### src/rtl/maze_run_sequencer_if.sv
// Signal bundle between the run sequencer and the explorer, wall-sensor
// front end and motion executor. master = sequencer side, slave = environment.
interface maze_run_sequencer_if;
  logic       start;
  logic       sense_req;
  logic       sense_valid;
  logic [2:0] sense_walls;
  logic       left;
  logic       mid;
  logic       right;
  logic [2:0] exp_move;
  logic [2:0] motor_cmd;
  logic       motor_req;
  logic       motor_ack;
  logic [3:0] row;
  logic [3:0] col;
  logic [1:0] heading;
  logic [7:0] move_count;
  logic       busy;
  logic       done;
  logic       error;
  logic [1:0] err_code;

  modport master (
    input  start, sense_valid, sense_walls, exp_move, motor_ack,
    output sense_req, left, mid, right, motor_cmd, motor_req,
           row, col, heading, move_count, busy, done, error, err_code
  );

  modport slave (
    output start, sense_valid, sense_walls, exp_move, motor_ack,
    input  sense_req, left, mid, right, motor_cmd, motor_req,
           row, col, heading, move_count, busy, done, error, err_code
  );
endinterface

### src/rtl/maze_run_sequencer.sv
// Run-level maze controller: sense walls, hand them to the explorer, issue its
// move to the motion executor, then track position/heading until the exit cell.
module maze_run_sequencer #(
  parameter int GRID      = 9,
  parameter int START_ROW = 4,
  parameter int START_COL = 0,
  parameter int EXIT_ROW  = 4,
  parameter int EXIT_COL  = 8,
  parameter int MAX_MOVES = 200,
  parameter int TIMEOUT   = 1023
) (
  input logic                  clk,
  input logic                  rst,
  maze_run_sequencer_if.master bus
);

  localparam int CNT_W = $clog2(TIMEOUT + 1);

  localparam logic [CNT_W-1:0] CNT_LAST    = CNT_W'(TIMEOUT - 1);
  localparam logic [3:0]       START_ROW_C = 4'(START_ROW);
  localparam logic [3:0]       START_COL_C = 4'(START_COL);
  localparam logic [3:0]       EXIT_ROW_C  = 4'(EXIT_ROW);
  localparam logic [3:0]       EXIT_COL_C  = 4'(EXIT_COL);
  localparam logic [3:0]       LAST_IDX    = 4'(GRID - 1);
  localparam logic [7:0]       MAX_MOVES_C = 8'(MAX_MOVES);

  localparam logic [1:0] HEAD_N = 2'd0;
  localparam logic [1:0] HEAD_S = 2'd1;
  localparam logic [1:0] HEAD_E = 2'd2;
  localparam logic [1:0] HEAD_W = 2'd3;

  localparam logic [2:0] MV_FWD   = 3'd1;
  localparam logic [2:0] MV_LEFT  = 3'd2;
  localparam logic [2:0] MV_RIGHT = 3'd3;
  localparam logic [2:0] MV_UTURN = 3'd4;

  localparam logic [1:0] ERR_NONE    = 2'd0;
  localparam logic [1:0] ERR_MOVE    = 2'd1;
  localparam logic [1:0] ERR_OFFGRID = 2'd2;
  localparam logic [1:0] ERR_TIMEOUT = 2'd3;

  typedef enum logic [3:0] {
    IDLE, SENSE, WAIT_SENSE, PRESENT, CAPTURE,
    ISSUE, WAIT_ACK, UPDATE, FINISH, FAULT
  } state_t;

  state_t           state_q, state_d;
  logic             upd_phase_q, upd_phase_d;
  logic [CNT_W-1:0] cnt_q, cnt_d;
  logic [2:0]       walls_q, walls_d;
  logic [2:0]       motor_cmd_q, motor_cmd_d;
  logic [3:0]       row_q, row_d;
  logic [3:0]       col_q, col_d;
  logic [1:0]       heading_q, heading_d;
  logic [7:0]       move_count_q, move_count_d;
  logic [1:0]       err_code_q, err_code_d;

  logic [1:0]       new_heading;
  logic [3:0]       step_row;
  logic [3:0]       step_col;
  logic             off_grid;

  function automatic logic [1:0] turn(input logic [1:0] h, input logic [2:0] mv);
    logic [1:0] r;
    r = h;
    case (mv)
      MV_LEFT: begin
        case (h)
          HEAD_N:  r = HEAD_W;
          HEAD_W:  r = HEAD_S;
          HEAD_S:  r = HEAD_E;
          default: r = HEAD_N;
        endcase
      end
      MV_RIGHT: begin
        case (h)
          HEAD_N:  r = HEAD_E;
          HEAD_E:  r = HEAD_S;
          HEAD_S:  r = HEAD_W;
          default: r = HEAD_N;
        endcase
      end
      MV_UTURN: r = {h[1], ~h[0]};  // N<->S and E<->W differ only in bit 0
      default:  r = h;
    endcase
    return r;
  endfunction

  // Candidate move; edges are checked before any subtraction so row/col never wrap.
  always_comb begin
    new_heading = turn(heading_q, motor_cmd_q);
    step_row    = row_q;
    step_col    = col_q;
    off_grid    = 1'b0;
    case (new_heading)
      HEAD_N: begin
        if (row_q == 4'd0) off_grid = 1'b1;
        else               step_row = row_q - 4'd1;
      end
      HEAD_S: begin
        if (row_q >= LAST_IDX) off_grid = 1'b1;
        else                   step_row = row_q + 4'd1;
      end
      HEAD_E: begin
        if (col_q >= LAST_IDX) off_grid = 1'b1;
        else                   step_col = col_q + 4'd1;
      end
      default: begin
        if (col_q == 4'd0) off_grid = 1'b1;
        else               step_col = col_q - 4'd1;
      end
    endcase
  end

  always_comb begin
    state_d      = state_q;
    upd_phase_d  = upd_phase_q;
    cnt_d        = cnt_q;
    walls_d      = walls_q;
    motor_cmd_d  = motor_cmd_q;
    row_d        = row_q;
    col_d        = col_q;
    heading_d    = heading_q;
    move_count_d = move_count_q;
    err_code_d   = err_code_q;

    case (state_q)
      IDLE, FINISH, FAULT: begin
        if (bus.start) begin
          state_d      = SENSE;
          row_d        = START_ROW_C;
          col_d        = START_COL_C;
          heading_d    = HEAD_N;
          move_count_d = 8'd0;
          err_code_d   = ERR_NONE;
        end
      end
      SENSE: begin
        cnt_d   = '0;
        state_d = WAIT_SENSE;
      end
      WAIT_SENSE: begin
        if (bus.sense_valid) begin
          walls_d = bus.sense_walls;
          state_d = PRESENT;
        end else if (cnt_q == CNT_LAST) begin
          err_code_d = ERR_TIMEOUT;
          state_d    = FAULT;
        end else begin
          cnt_d = cnt_q + CNT_W'(1);
        end
      end
      PRESENT: state_d = CAPTURE;
      CAPTURE: begin
        if (bus.exp_move inside {[MV_FWD:MV_UTURN]}) begin
          motor_cmd_d = bus.exp_move;
          state_d     = ISSUE;
        end else begin
          err_code_d = ERR_MOVE;
          state_d    = FAULT;
        end
      end
      ISSUE: begin
        cnt_d   = '0;
        state_d = WAIT_ACK;
      end
      WAIT_ACK: begin
        if (bus.motor_ack) begin
          upd_phase_d = 1'b0;
          state_d     = UPDATE;
        end else if (cnt_q == CNT_LAST) begin
          err_code_d = ERR_TIMEOUT;
          state_d    = FAULT;
        end else begin
          cnt_d = cnt_q + CNT_W'(1);
        end
      end
      UPDATE: begin
        // Phase 0 commits the step; phase 1 judges exit/budget on the committed values.
        if (!upd_phase_q) begin
          if (off_grid) begin
            err_code_d = ERR_OFFGRID;
            state_d    = FAULT;
          end else begin
            row_d        = step_row;
            col_d        = step_col;
            heading_d    = new_heading;
            move_count_d = move_count_q + 8'd1;
            upd_phase_d  = 1'b1;
          end
        end else begin
          upd_phase_d = 1'b0;
          if (row_q == EXIT_ROW_C && col_q == EXIT_COL_C) begin
            motor_cmd_d = 3'd0;
            state_d     = FINISH;
          end else if (move_count_q == MAX_MOVES_C) begin
            err_code_d = ERR_TIMEOUT;
            state_d    = FAULT;
          end else begin
            state_d = SENSE;
          end
        end
      end
      default: state_d = IDLE;
    endcase
  end

  always_ff @(posedge clk or posedge rst) begin
    if (rst) begin
      state_q      <= IDLE;
      upd_phase_q  <= 1'b0;
      cnt_q        <= '0;
      walls_q      <= 3'd0;
      motor_cmd_q  <= 3'd0;
      row_q        <= START_ROW_C;
      col_q        <= START_COL_C;
      heading_q    <= HEAD_N;
      move_count_q <= 8'd0;
      err_code_q   <= ERR_NONE;
    end else begin
      state_q      <= state_d;
      upd_phase_q  <= upd_phase_d;
      cnt_q        <= cnt_d;
      walls_q      <= walls_d;
      motor_cmd_q  <= motor_cmd_d;
      row_q        <= row_d;
      col_q        <= col_d;
      heading_q    <= heading_d;
      move_count_q <= move_count_d;
      err_code_q   <= err_code_d;
    end
  end

  // Handshake strobes decode straight from the state register, so rst drops them at once.
  assign bus.sense_req  = (state_q == SENSE);
  assign bus.motor_req  = (state_q == ISSUE) || (state_q == WAIT_ACK);
  assign bus.busy       = !(state_q inside {IDLE, FINISH, FAULT});
  assign bus.done       = (state_q == FINISH);
  assign bus.error      = (state_q == FAULT);
  assign bus.left       = walls_q[2];
  assign bus.mid        = walls_q[1];
  assign bus.right      = walls_q[0];
  assign bus.motor_cmd  = motor_cmd_q;
  assign bus.row        = row_q;
  assign bus.col        = col_q;
  assign bus.heading    = heading_q;
  assign bus.move_count = move_count_q;
  assign bus.err_code   = err_code_q;

endmodule

### src/flat_wrapper.sv
// flat-port wrapper written by rule: the top's interface ports become plain ports
module maze_run_sequencer_flat 
#(
  parameter int GRID      = 9,
  parameter int START_ROW = 4,
  parameter int START_COL = 0,
  parameter int EXIT_ROW  = 4,
  parameter int EXIT_COL  = 8,
  parameter int MAX_MOVES = 200,
  parameter int TIMEOUT   = 1023
)
  (clk, rst, bus_start, bus_sense_valid, bus_sense_walls, bus_exp_move, bus_motor_ack, bus_sense_req, bus_left, bus_mid, bus_right, bus_motor_cmd, bus_motor_req, bus_row, bus_col, bus_heading, bus_move_count, bus_busy, bus_done, bus_error, bus_err_code);
  maze_run_sequencer_if bus_i ();
  input logic clk;
  input logic rst;
  input wire logic [$bits(bus_i.start)-1:0] bus_start;
  input wire logic [$bits(bus_i.sense_valid)-1:0] bus_sense_valid;
  input wire logic [$bits(bus_i.sense_walls)-1:0] bus_sense_walls;
  input wire logic [$bits(bus_i.exp_move)-1:0] bus_exp_move;
  input wire logic [$bits(bus_i.motor_ack)-1:0] bus_motor_ack;
  output wire logic [$bits(bus_i.sense_req)-1:0] bus_sense_req;
  output wire logic [$bits(bus_i.left)-1:0] bus_left;
  output wire logic [$bits(bus_i.mid)-1:0] bus_mid;
  output wire logic [$bits(bus_i.right)-1:0] bus_right;
  output wire logic [$bits(bus_i.motor_cmd)-1:0] bus_motor_cmd;
  output wire logic [$bits(bus_i.motor_req)-1:0] bus_motor_req;
  output wire logic [$bits(bus_i.row)-1:0] bus_row;
  output wire logic [$bits(bus_i.col)-1:0] bus_col;
  output wire logic [$bits(bus_i.heading)-1:0] bus_heading;
  output wire logic [$bits(bus_i.move_count)-1:0] bus_move_count;
  output wire logic [$bits(bus_i.busy)-1:0] bus_busy;
  output wire logic [$bits(bus_i.done)-1:0] bus_done;
  output wire logic [$bits(bus_i.error)-1:0] bus_error;
  output wire logic [$bits(bus_i.err_code)-1:0] bus_err_code;
  assign bus_i.start = bus_start;
  assign bus_i.sense_valid = bus_sense_valid;
  assign bus_i.sense_walls = bus_sense_walls;
  assign bus_i.exp_move = bus_exp_move;
  assign bus_i.motor_ack = bus_motor_ack;
  assign bus_sense_req = bus_i.sense_req;
  assign bus_left = bus_i.left;
  assign bus_mid = bus_i.mid;
  assign bus_right = bus_i.right;
  assign bus_motor_cmd = bus_i.motor_cmd;
  assign bus_motor_req = bus_i.motor_req;
  assign bus_row = bus_i.row;
  assign bus_col = bus_i.col;
  assign bus_heading = bus_i.heading;
  assign bus_move_count = bus_i.move_count;
  assign bus_busy = bus_i.busy;
  assign bus_done = bus_i.done;
  assign bus_error = bus_i.error;
  assign bus_err_code = bus_i.err_code;
  maze_run_sequencer #(.GRID(GRID), .START_ROW(START_ROW), .START_COL(START_COL), .EXIT_ROW(EXIT_ROW), .EXIT_COL(EXIT_COL), .MAX_MOVES(MAX_MOVES), .TIMEOUT(TIMEOUT)) u_core (.clk(clk), .rst(rst), .bus(bus_i));
endmodule
### config.mk
export PLATFORM = asap7
export DESIGN_NAME = maze_run_sequencer_flat
export DESIGN_NICKNAME = d
export VERILOG_FILES = /design/src/rtl/maze_run_sequencer_if.sv /design/src/rtl/maze_run_sequencer.sv /design/src/flat_wrapper.sv
export SDC_FILE = /design/constraint.sdc
export NUM_CORES = 1
export LEC_CHECK = 0
export ABC_CLOCK_PERIOD_IN_PS = 410
export BUFFER_PORTS_ARGS = -buffer_cell BUFx2_ASAP7_75t_R
export CAP_MARGIN = 20
export CORE_UTILIZATION = 55
export CORNER = BC
export DETAILED_ROUTE_END_ITERATION = 12
export PLACE_DENSITY = 0.84
export SETUP_SLACK_MARGIN = 30.0
export SYNTH_ARGS = -nofsm -noshare
export SYNTH_HDL_FRONTEND = slang
export SYNTH_SLANG_ARGS = --single-unit
### constraint.sdc
# times in ps, capacitances in fF
create_clock -name clk -period 410 [get_ports clk]
set_input_delay 123 -clock clk [delete_from_list [all_inputs] [get_ports clk]]
set_output_delay 123 -clock clk [all_outputs]
set_load 1 [all_outputs]
* Word-level counts from Yosys, hierarchy flattened *
Cells that the tools add are included.

word-level totals
  flip-flop bits (word level) = 41
  input bits = 11
  output and inout port bits = 31

operators by class
  add/sub/neg operators = 6
  magnitude comparators = 4
  equality and inequality tests = 40
  mux-type cells = 61
  bitwise logic cells = 1
  reductions and logical operators = 27

operators with widths
  cell                                                                   number
  4-bit 2-to-1 mux                                                       19
  4-bit case mux with 2 select lines                                     4
  4-bit case mux with 8 select lines                                     1
  10-bit 2-to-1 mux                                                      3
  10-bit case mux with 3 select lines                                    1
  8-bit 2-to-1 mux                                                       3
  2-bit 2-to-1 mux                                                       11
  3-bit inequality test, second input constant                           7
  4-bit by 3-bit equality test with 1-bit output, second input constant  5
  2-bit case mux with 3 select lines                                     3
  2-bit inequality test, second input constant                           8
  8-bit case mux with 2 select lines                                     1
  7-bit AND reduction                                                    2
  4-bit equality test, second input constant                             3
  4-bit zero test                                                        3
  10-bit by 1-bit adder with 10-bit output, second input constant        1
  10-bit equality test, second input constant                            1
  2-bit case mux with 5 select lines                                     1
  3-bit 2-to-1 mux                                                       3
  4-bit by 1-bit adder with 4-bit output, second input constant          2
  8-bit by 1-bit adder with 8-bit output, second input constant          1
  4-bit by 2-bit equality test with 1-bit output, second input constant  2
  8-bit equality test, second input constant                             1
  4-bit >= comparator, second input constant                             2
  other kinds (29)                                                       51

* Logic depth before layout (Yosys ltp) *
Gate-level depths: netlist of the first run.

  depth after elaboration = 9
  mapped depth = 11
  mapped depth without buffers = 8

* Worst setup path before layout of the first run *
Ideal clock, no wire load.

  path type = register -> register
  start point = reg u_core.heading_q[1] (netlist: u_core.bus.heading[1])
  end point = reg u_core.row_q[3] (netlist: u_core.bus.row[3])
  setup time = 5.8 ps
  data arrival time = 283.0 ps
  required time = 404.2 ps
  setup slack = 121.3 ps
  stages on the path, launching flop included = 12
  period minus slack after synthesis = 288.7 ps
  cell sequence = DFFASRHQNx1 -> XOR2x1 -> OR4x1 -> OA211x2 -> BUFx6f -> OR3x1 -> OA211x2 -> BUFx6f -> AO21x1 -> BUFx6f -> AND5x1 -> AO221x2

between the ends
  cells in the longest elaborated chain, start to end = 8
  elaborated cells between the ends (all ways) = 20
  those cells by class = 9 x eq/ne; 8 x mux; 3 x reduce/logical

ends and longest elaborated chain
  what                                                                               RTL line                                            source
  from (decl)                                                                        maze_run_sequencer.sv:54                            logic [1:0] heading_q, heading_d;
  from (signal assigned)                                                             maze_run_sequencer.sv:228                           heading_q <= heading_d;
  2-bit by 1-bit equality test with 1-bit output, or another cell as far along       maze_run_sequencer.sv:68, maze_run_sequencer.sv:76
  2-bit case mux with 3 select lines (on tied branches)                              maze_run_sequencer.sv:76, maze_run_sequencer.sv:68
  2-bit case mux with 3 select lines *                                               maze_run_sequencer.sv:66                            case (mv)
  2-bit by 1-bit equality test with 1-bit output or 2-bit zero test (tied branches)  maze_run_sequencer.sv:95                            case (new_heading)
  4-bit case mux with 2 select lines                                                 maze_run_sequencer.sv:95
  4-bit 2-to-1 mux                                                                   maze_run_sequencer.sv:181                           if (off_grid) begin
  4-bit 2-to-1 mux                                                                   maze_run_sequencer.sv:180                           if (!upd_phase_q) begin
  4-bit case mux with 2 select lines                                                 maze_run_sequencer.sv:127                           case (state_q)
  to (signal assigned)                                                               maze_run_sequencer.sv:226                           row_q <= row_d;
  to (decl)                                                                          maze_run_sequencer.sv:52                            logic [3:0] row_q, row_d;

Mark *: on every way between the ends. The rest lies on a longest branch, timed or not. The select of a mux whose other input is x is not followed.
A chain may end at the register's enable or synchronous reset.

* Worst setup path in the final report of the first run *
  start point = reg u_core.state_q[1]
  end point = out bus_motor_req

between the ends
  cells in the longest elaborated chain, start to end = 2
  elaborated cells between the ends (all ways) = 3
  those cells by class = 2 x eq/ne; 1 x reduce/logical

ends and longest elaborated chain
  what                                            RTL line                   source
  from (decl)                                     maze_run_sequencer.sv:47   state_t state_q, state_d;
  from (signal assigned)                          maze_run_sequencer.sv:221  state_q <= state_d;
  4-bit by 3-bit equality test with 1-bit output  maze_run_sequencer.sv:236  assign bus.motor_req = (state_q == ISSUE) || (state_q == WAIT_ACK);
  1-bit logical OR *                              maze_run_sequencer.sv:236
  to (decl)                                       flat_wrapper.sv:26         output wire logic [$bits(bus_i.motor_req)-1:0] bus_motor_req;

Mark *: on every way between the ends. The rest lies on a longest branch, timed or not.

==> results.json, run 1 <==
{
  "holdCritPathClass": "reg2reg",
  "hold_viol_final": 0,
  "clockBufferDepth": 2,
  "crit_type": "reg2out",
  "avgSynthCellArea_um2": 0.134,
  "crit_required_ps": 287,
  "tns_ps": 0,
  "status": "finished, final reports clean",
  "io_buffer_count": 41,
  "chipWidth_um": 10.6,
  "cts_max_level": 2,
  "nets": 393,
  "startpoint_type": "flip-flop",
  "synth_top_area_cell": "DFFASRHQNx1",
  "max-slew-margin-rel": 0.592,
  "route.detailed.drc": 0,
  "holdBufCountCts": 0,
  "dp_hpwl_um": 580,
  "avgRoutedWirePerCell_um": 1.74,
  "crit_fanout": 11,
  "synthTopCellsByCount": "41 x DFFASRHQNx1, 40 x INVx1, 29 x AO21x1, 18 x AND3x1, 16 x NAND2x1",
  "syn2layout_area_growth_pct": 15.5,
  "core_um2": 71.9,
  "diodes": 0,
  "ys_warn_count": 1,
  "die_area_um2": 113,
  "clk_pin_slew_ps": 28,
  "clock-sinks": 41,
  "fin_cells": 444,
  "ant_nets": 0,
  "yosysTopAreaCellShare": 0.381,
  "fin_crit_sh": 0.858,
  "finalWeightedCongestion": 0.556,
  "ys.flop_type": "DFFASRHQNx1",
  "via_per_inst": 6.90,
  "max_cap_viol_count": 0,
  "cts_tree": "built",
  "routed_wl_um": 774,
  "syn_area_um2": 40.8,
  "dp.cells": 436,
  "worst_pin_slew_ps": 131,
  "finalCriticalPeriod_ps": 352,
  "grt_pass1_vias": 2797,
  "numCtsBuffers": 5,
  "synthArstFlopShare": 1.00,
  "grt_use_total": 0.0863,
  "grt-ovfl-total": 0,
  "die_h_um": 10.6,
  "ir_drop_mv": 4.85,
  "clock_latency_ps": 40,
  "root_buffer": "BUFx2",
  "initial_core_util": 0.568,
  "dr.pass1.iters": 2,
  "regArea_um2": 15.5,
  "grt_max_degree": 42,
  "ys_types": 39,
  "synth_seq_cells": 41,
  "synth_most_common_cell": "DFFASRHQNx1",
  "cts_resized": 0,
  "first_iter_violations": 67,
  "synthTopCellsByArea": "DFFASRHQNx1 38%, AO21x1 6.2%, INVx1 4.3%",
  "end_kind": "output port",
  "vias": 3062,
  "skew_ps": 4.38,
  "setup_viol": 0,
  "clock.fmax_mhz": 2840,
  "crit_arrival_ps": 229,
  "leakage_nw": 24.1,
  "postSynthCellCount": 305,
  "cts_setup_buffers": 0,
  "io_pins": 42,
  "final_layout_size_suffix_gt1_frac": 0.280,
  "fillers": 379,
  "rsz0062_at_grt": "no",
  "multi_input_area_um2": 22.1,
  "std_cell_rows": 31,
  "reg2reg_slack_ps": 102,
  "powerDensity_mw_per_mm2": 20200,
  "grt_first_pass_wirelength_um": 1270,
  "synth.yosys.seq_area_share": 0.381,
  "drv_slew": 0
}
-- final timing paths --
kind,startpoint,end,depth (start not counted)
max in group asynchronous,rst,u_core.bus.row[2],3
worst min-delay path,u_core.bus.err_code[1],u_core.bus.err_code[1],1
worst min register to register,u_core.bus.err_code[1],u_core.bus.err_code[1],1
min in group asynchronous,rst,u_core.bus.move_count[4],3
worst max register to register,u_core.bus.heading[1],u_core.bus.row[3],8
worst max-delay path,u_core.state_q[1],bus_motor_req,5
-- cells in the final DEF, fill, tap and decap left out, drive strengths merged, types with 7 or more instances in the layout --
master | netlist | layout
DFFASRHQN | 41 | 41
NAND2 | 16 | 16
OA21 | 10 | 10
TIEHI | 1 | 41
AO21 | 29 | 29
OR4 | 10 | 10
INV | 42 | 42
OR3 | 13 | 13
AND2 | 15 | 15
AOI21 | 7 | 7
OAI21 | 11 | 11
NOR2 | 13 | 13
AND3 | 19 | 19
BUF | 13 | 50
AND4 | 14 | 14
-- report_power, final --
| part | switching, mW | internal, mW | total (mW) | leakage [nW] |
|---|---|---|---|---|
| Clock | 0.0495 | 0.0549 | 0.104 | 0.750 |
| Combinational | 0.318 | 0.273 | 0.592 | 19.0 |
| Sequential | 0.0675 | 0.191 | 0.258 | 4.41 |
-- critical path, cell delays in order (launching register included) --
cell,delay (ps)
DFFASRHQNx1,61
INVx1,21
OR3x1,45
INVx1,27
OA21x2,21
BUFx2,13
-- registers in the layout, indices dropped and copies added, names as in the netlist --
register	count
u_core.walls_q	3
u_core.upd_phase_q	1
u_core.bus.row	4
u_core.bus.move_count	8
u_core.bus.heading	2
u_core.bus.col	4
u_core.bus.err_code	2
u_core.bus.motor_cmd	3
u_core.state_q	4
u_core.cnt_q	10
-- cells by family (layout without fill, tap and decap cells) --
family	after synthesis	count (layout)	share of synthesized area
AOI/OAI and AO/OA	82	82	0.224
xor gates and xnor gates	11	11	0.0436
adders and majority gates	1	1	0.00500
buffers and inverters	55	92	0.0765
DFF	41	41	0.381
other	1	41	0.00107
and+or+nand+nor	114	114	0.268
-- through the flow --
| step | hold WS (ps) | setup slack (ps) | power [mW] | area (µm²) | util |
|---|---|---|---|---|---|
| 2_1_floorplan | 38.1 | 121 | 0.790 | 42.5 | - |
| 3_3_place_gp | 39.3 | 108 | 0.843 | 46.2 | 0.643 |
| 3_5_place_dp | 39.5 | 105 | 0.850 | 46.2 | 0.643 |
| 4_1_cts | 40.0 | 59.9 | 0.952 | 47.1 | 0.656 |
| 5_1_grt | 41.4 | 51.1 | 0.988 | 47.1 | 0.656 |
| 6_report | 39.8 | 58.0 | 0.954 | 47.1 | 0.656 |
-- routing by layer --
metal / vias up / part of all wire / global-route usage / wire, µm
M1: 1174 / - / - / -
M2: 1674 / 0.37 / 0.204 / 286
M3: 191 / 0.49 / 0.173 / 382
M4: 23 / 0.11 / 0.0243 / 86
M5: 0 / 0.025 / 0.0204 / 19
M6: 0 / 0 / 0 / 0
M7: - / 0 / 0 / 0
-- layout make-up --
cell class,count,share of cell area
Clock buffer,8,0.0201
Inverter,42,0.0396
Multi-Input combinational cell,208,0.469
Sequential cell,41,0.330
Tap cell,62,0.0384
Tie cell,41,0.0381
Timing Repair Buffer,42,0.0653
(Power assumes the default switching activity.)
==> run 2, diff against run 1 <==
--- a/config.mk
+++ b/config.mk
@@ -8,10 +8,12 @@
 export ABC_CLOCK_PERIOD_IN_PS = 410
 export BUFFER_PORTS_ARGS = -buffer_cell BUFx2_ASAP7_75t_R
 export CAP_MARGIN = 20
-export CORE_UTILIZATION = 55
+export CELL_PAD_IN_SITES_DETAIL_PLACEMENT = 1
+export CELL_PAD_IN_SITES_GLOBAL_PLACEMENT = 1
+export CORE_UTILIZATION = 50
 export CORNER = BC
 export DETAILED_ROUTE_END_ITERATION = 12
-export PLACE_DENSITY = 0.84
+export PLACE_DENSITY = 0.93
 export SETUP_SLACK_MARGIN = 30.0
 export SYNTH_ARGS = -nofsm -noshare
 export SYNTH_HDL_FRONTEND = slang
==> results.json, run 2 (same netlist as run 1, synthesis figures left out) <==
{
  "status": "finished, final reports clean",
  "clock-sinks": 41,
  "core_um2": 79.9,
  "numCtsBuffers": 5,
  "skew_ps": 4.22,
  "crit_type": "reg2out",
  "die_h_um": 11.0,
  "layout_commonest_cell": "BUFx2",
  "ant_nets": 0,
  "crit_fanout": 11,
  "grt_use_total": 0.0889,
  "finalWeightedCongestion": 0.587,
  "powerDensity_mw_per_mm2": 19900,
  "routed_wl_um": 863,
  "cts_tree": "built",
  "std_cell_rows": 33,
  "initial_core_util": 0.511,
  "chipWidth_um": 11.0,
  "crit_chain": "INVx1 > OR3x1 > INVx1 > OA21x2 > BUFx2",
  "avgRoutedWirePerCell_um": 1.92,
  "setup_viol": 0,
  "place_area_um2": 46.4,
  "tns_ps": 0,
  "syn2layout_area_growth_pct": 15.2,
  "clk_pin_slew_ps": 32,
  "route.detailed.drc": 0,
  "end_kind": "output port",
  "cts_setup_buffers": 0,
  "dp_hpwl_um": 646,
  "drv_slew": 0,
  "final_cell_mix": "46 x BUFx2, 41 x DFFASRHQNx1, 41 x TIEHIx1",
  "die_area_um2": 122,
  "holdBufCountCts": 0,
  "rsz0062_at_grt": "no",
  "slowest_delay_ps": 63,
  "ir_drop_mv": 4.41,
  "clock_latency_ps": 42,
  "hold_viol_final": 0,
  "largest_reg_flops": 10,
  "startpoint_type": "flip-flop",
  "finish.utilization": 0.589,
  "max_cap_viol_count": 0,
  "grt_max_degree": 23,
  "cts_max_level": 2,
  "clockBufferDepth": 2,
  "first_iter_violations": 113,
  "top_register": "u_core.cnt_q",
  "grt-ovfl-total": 0,
  "final_layout_size_suffix_gt1_frac": 0.282,
  "nets": 394,
  "crit_arrival_ps": 233,
  "crit_top_cell": "INVx1",
  "pre_cts_ws_ps": 105,
  "worst_pin_slew_ps": 147,
  "finalCriticalPeriod_ps": 356,
  "cts_resized": 0,
  "final_area_um2": 47.0,
  "max-slew-margin-rel": 0.541,
  "clock.fmax_mhz": 2810,
  "dr.pass1.iters": 2,
  "leakage_nw": 23.9,
  "setup_slack_ps": 54.1,
  "critPathSlowestCell": "DFFASRHQNx1",
  "grt_first_pass_wirelength_um": 1420,
  "power.total_uw": 937,
  "grt_pass1_vias": 3039,
  "diodes": 0,
  "vias": 3168,
  "holdCritPathClass": "reg2reg",
  "root_buffer": "BUFx2",
  "crit_required_ps": 287,
  "fillers": 625,
  "fin_crit_sh": 0.868,
  "io_pins": 42,
  "via_per_inst": 7.06,
  "io_buffer_count": 41
}
run 2: critical path, delay by kind of cell (launching register included):
kind / cells / cell delay [ps]
buffers and inverters: 3 / 61
AOI/OAI and AO/OA: 1 / 21
and+or+nand+nor: 1 / 45
DFF: 1 / 63
run 2: area by class of cell:
type	instances	area [µm²]	share of cell area
clock buffer	5	0.365	0.00775
tie	41	1.79	0.0382
timing repair buffer	43	3.16	0.0673
inverter	42	1.87	0.0397
tap	66	1.92	0.0409
multi-input combinational	208	22.1	0.470
clock inverter	3	0.262	0.00558
sequential	41	15.5	0.331
run 2: worst paths after layout:
check                                       start                        to  slack [ps]  depth (start not counted)
setup / recovery                u_core.state_q[1]             bus_motor_req          54                          5
max in group asynchronous                     rst           u_core.cnt_q[9]         225                          3
min in group asynchronous                     rst  u_core.bus.move_count[3]         112                          2
hold reg to reg            u_core.bus.err_code[1]    u_core.bus.err_code[1]          40                          1
hold / removal             u_core.bus.err_code[1]    u_core.bus.err_code[1]          40                          1
setup reg to reg            u_core.bus.heading[1]         u_core.bus.row[3]         104                          8
run 2: per-stage QoR:
step / hold slack [ps] / cells
5_1_grt: 40.9 / 449
3_5_place_dp: 39.6 / 441
2_1_floorplan: 38.1 / 345
3_3_place_gp: 39.4 / 441
4_1_cts: 40.1 / 449
6_report: 39.9 / 449
run 2: report_power, final:
part | switching [mW] | total [mW] | internal [mW]
Clock | 0.0577 | 0.0798 | 0.0221
Sequential | 0.0683 | 0.259 | 0.191
Combinational | 0.324 | 0.598 | 0.274
Total | 0.450 | 0.937 | 0.487
run 2: per-layer routing:
metal / track usage / wire length (µm) / vias to the layer above
M1: - / - / 1175
M2: 0.206 / 321 / 1755
M3: 0.182 / 439 / 212
M4: 0.0230 / 81 / 26
M5: 0.0212 / 20 / 0
M6: 0 / 0 / 0
M7: 0 / 0 / -
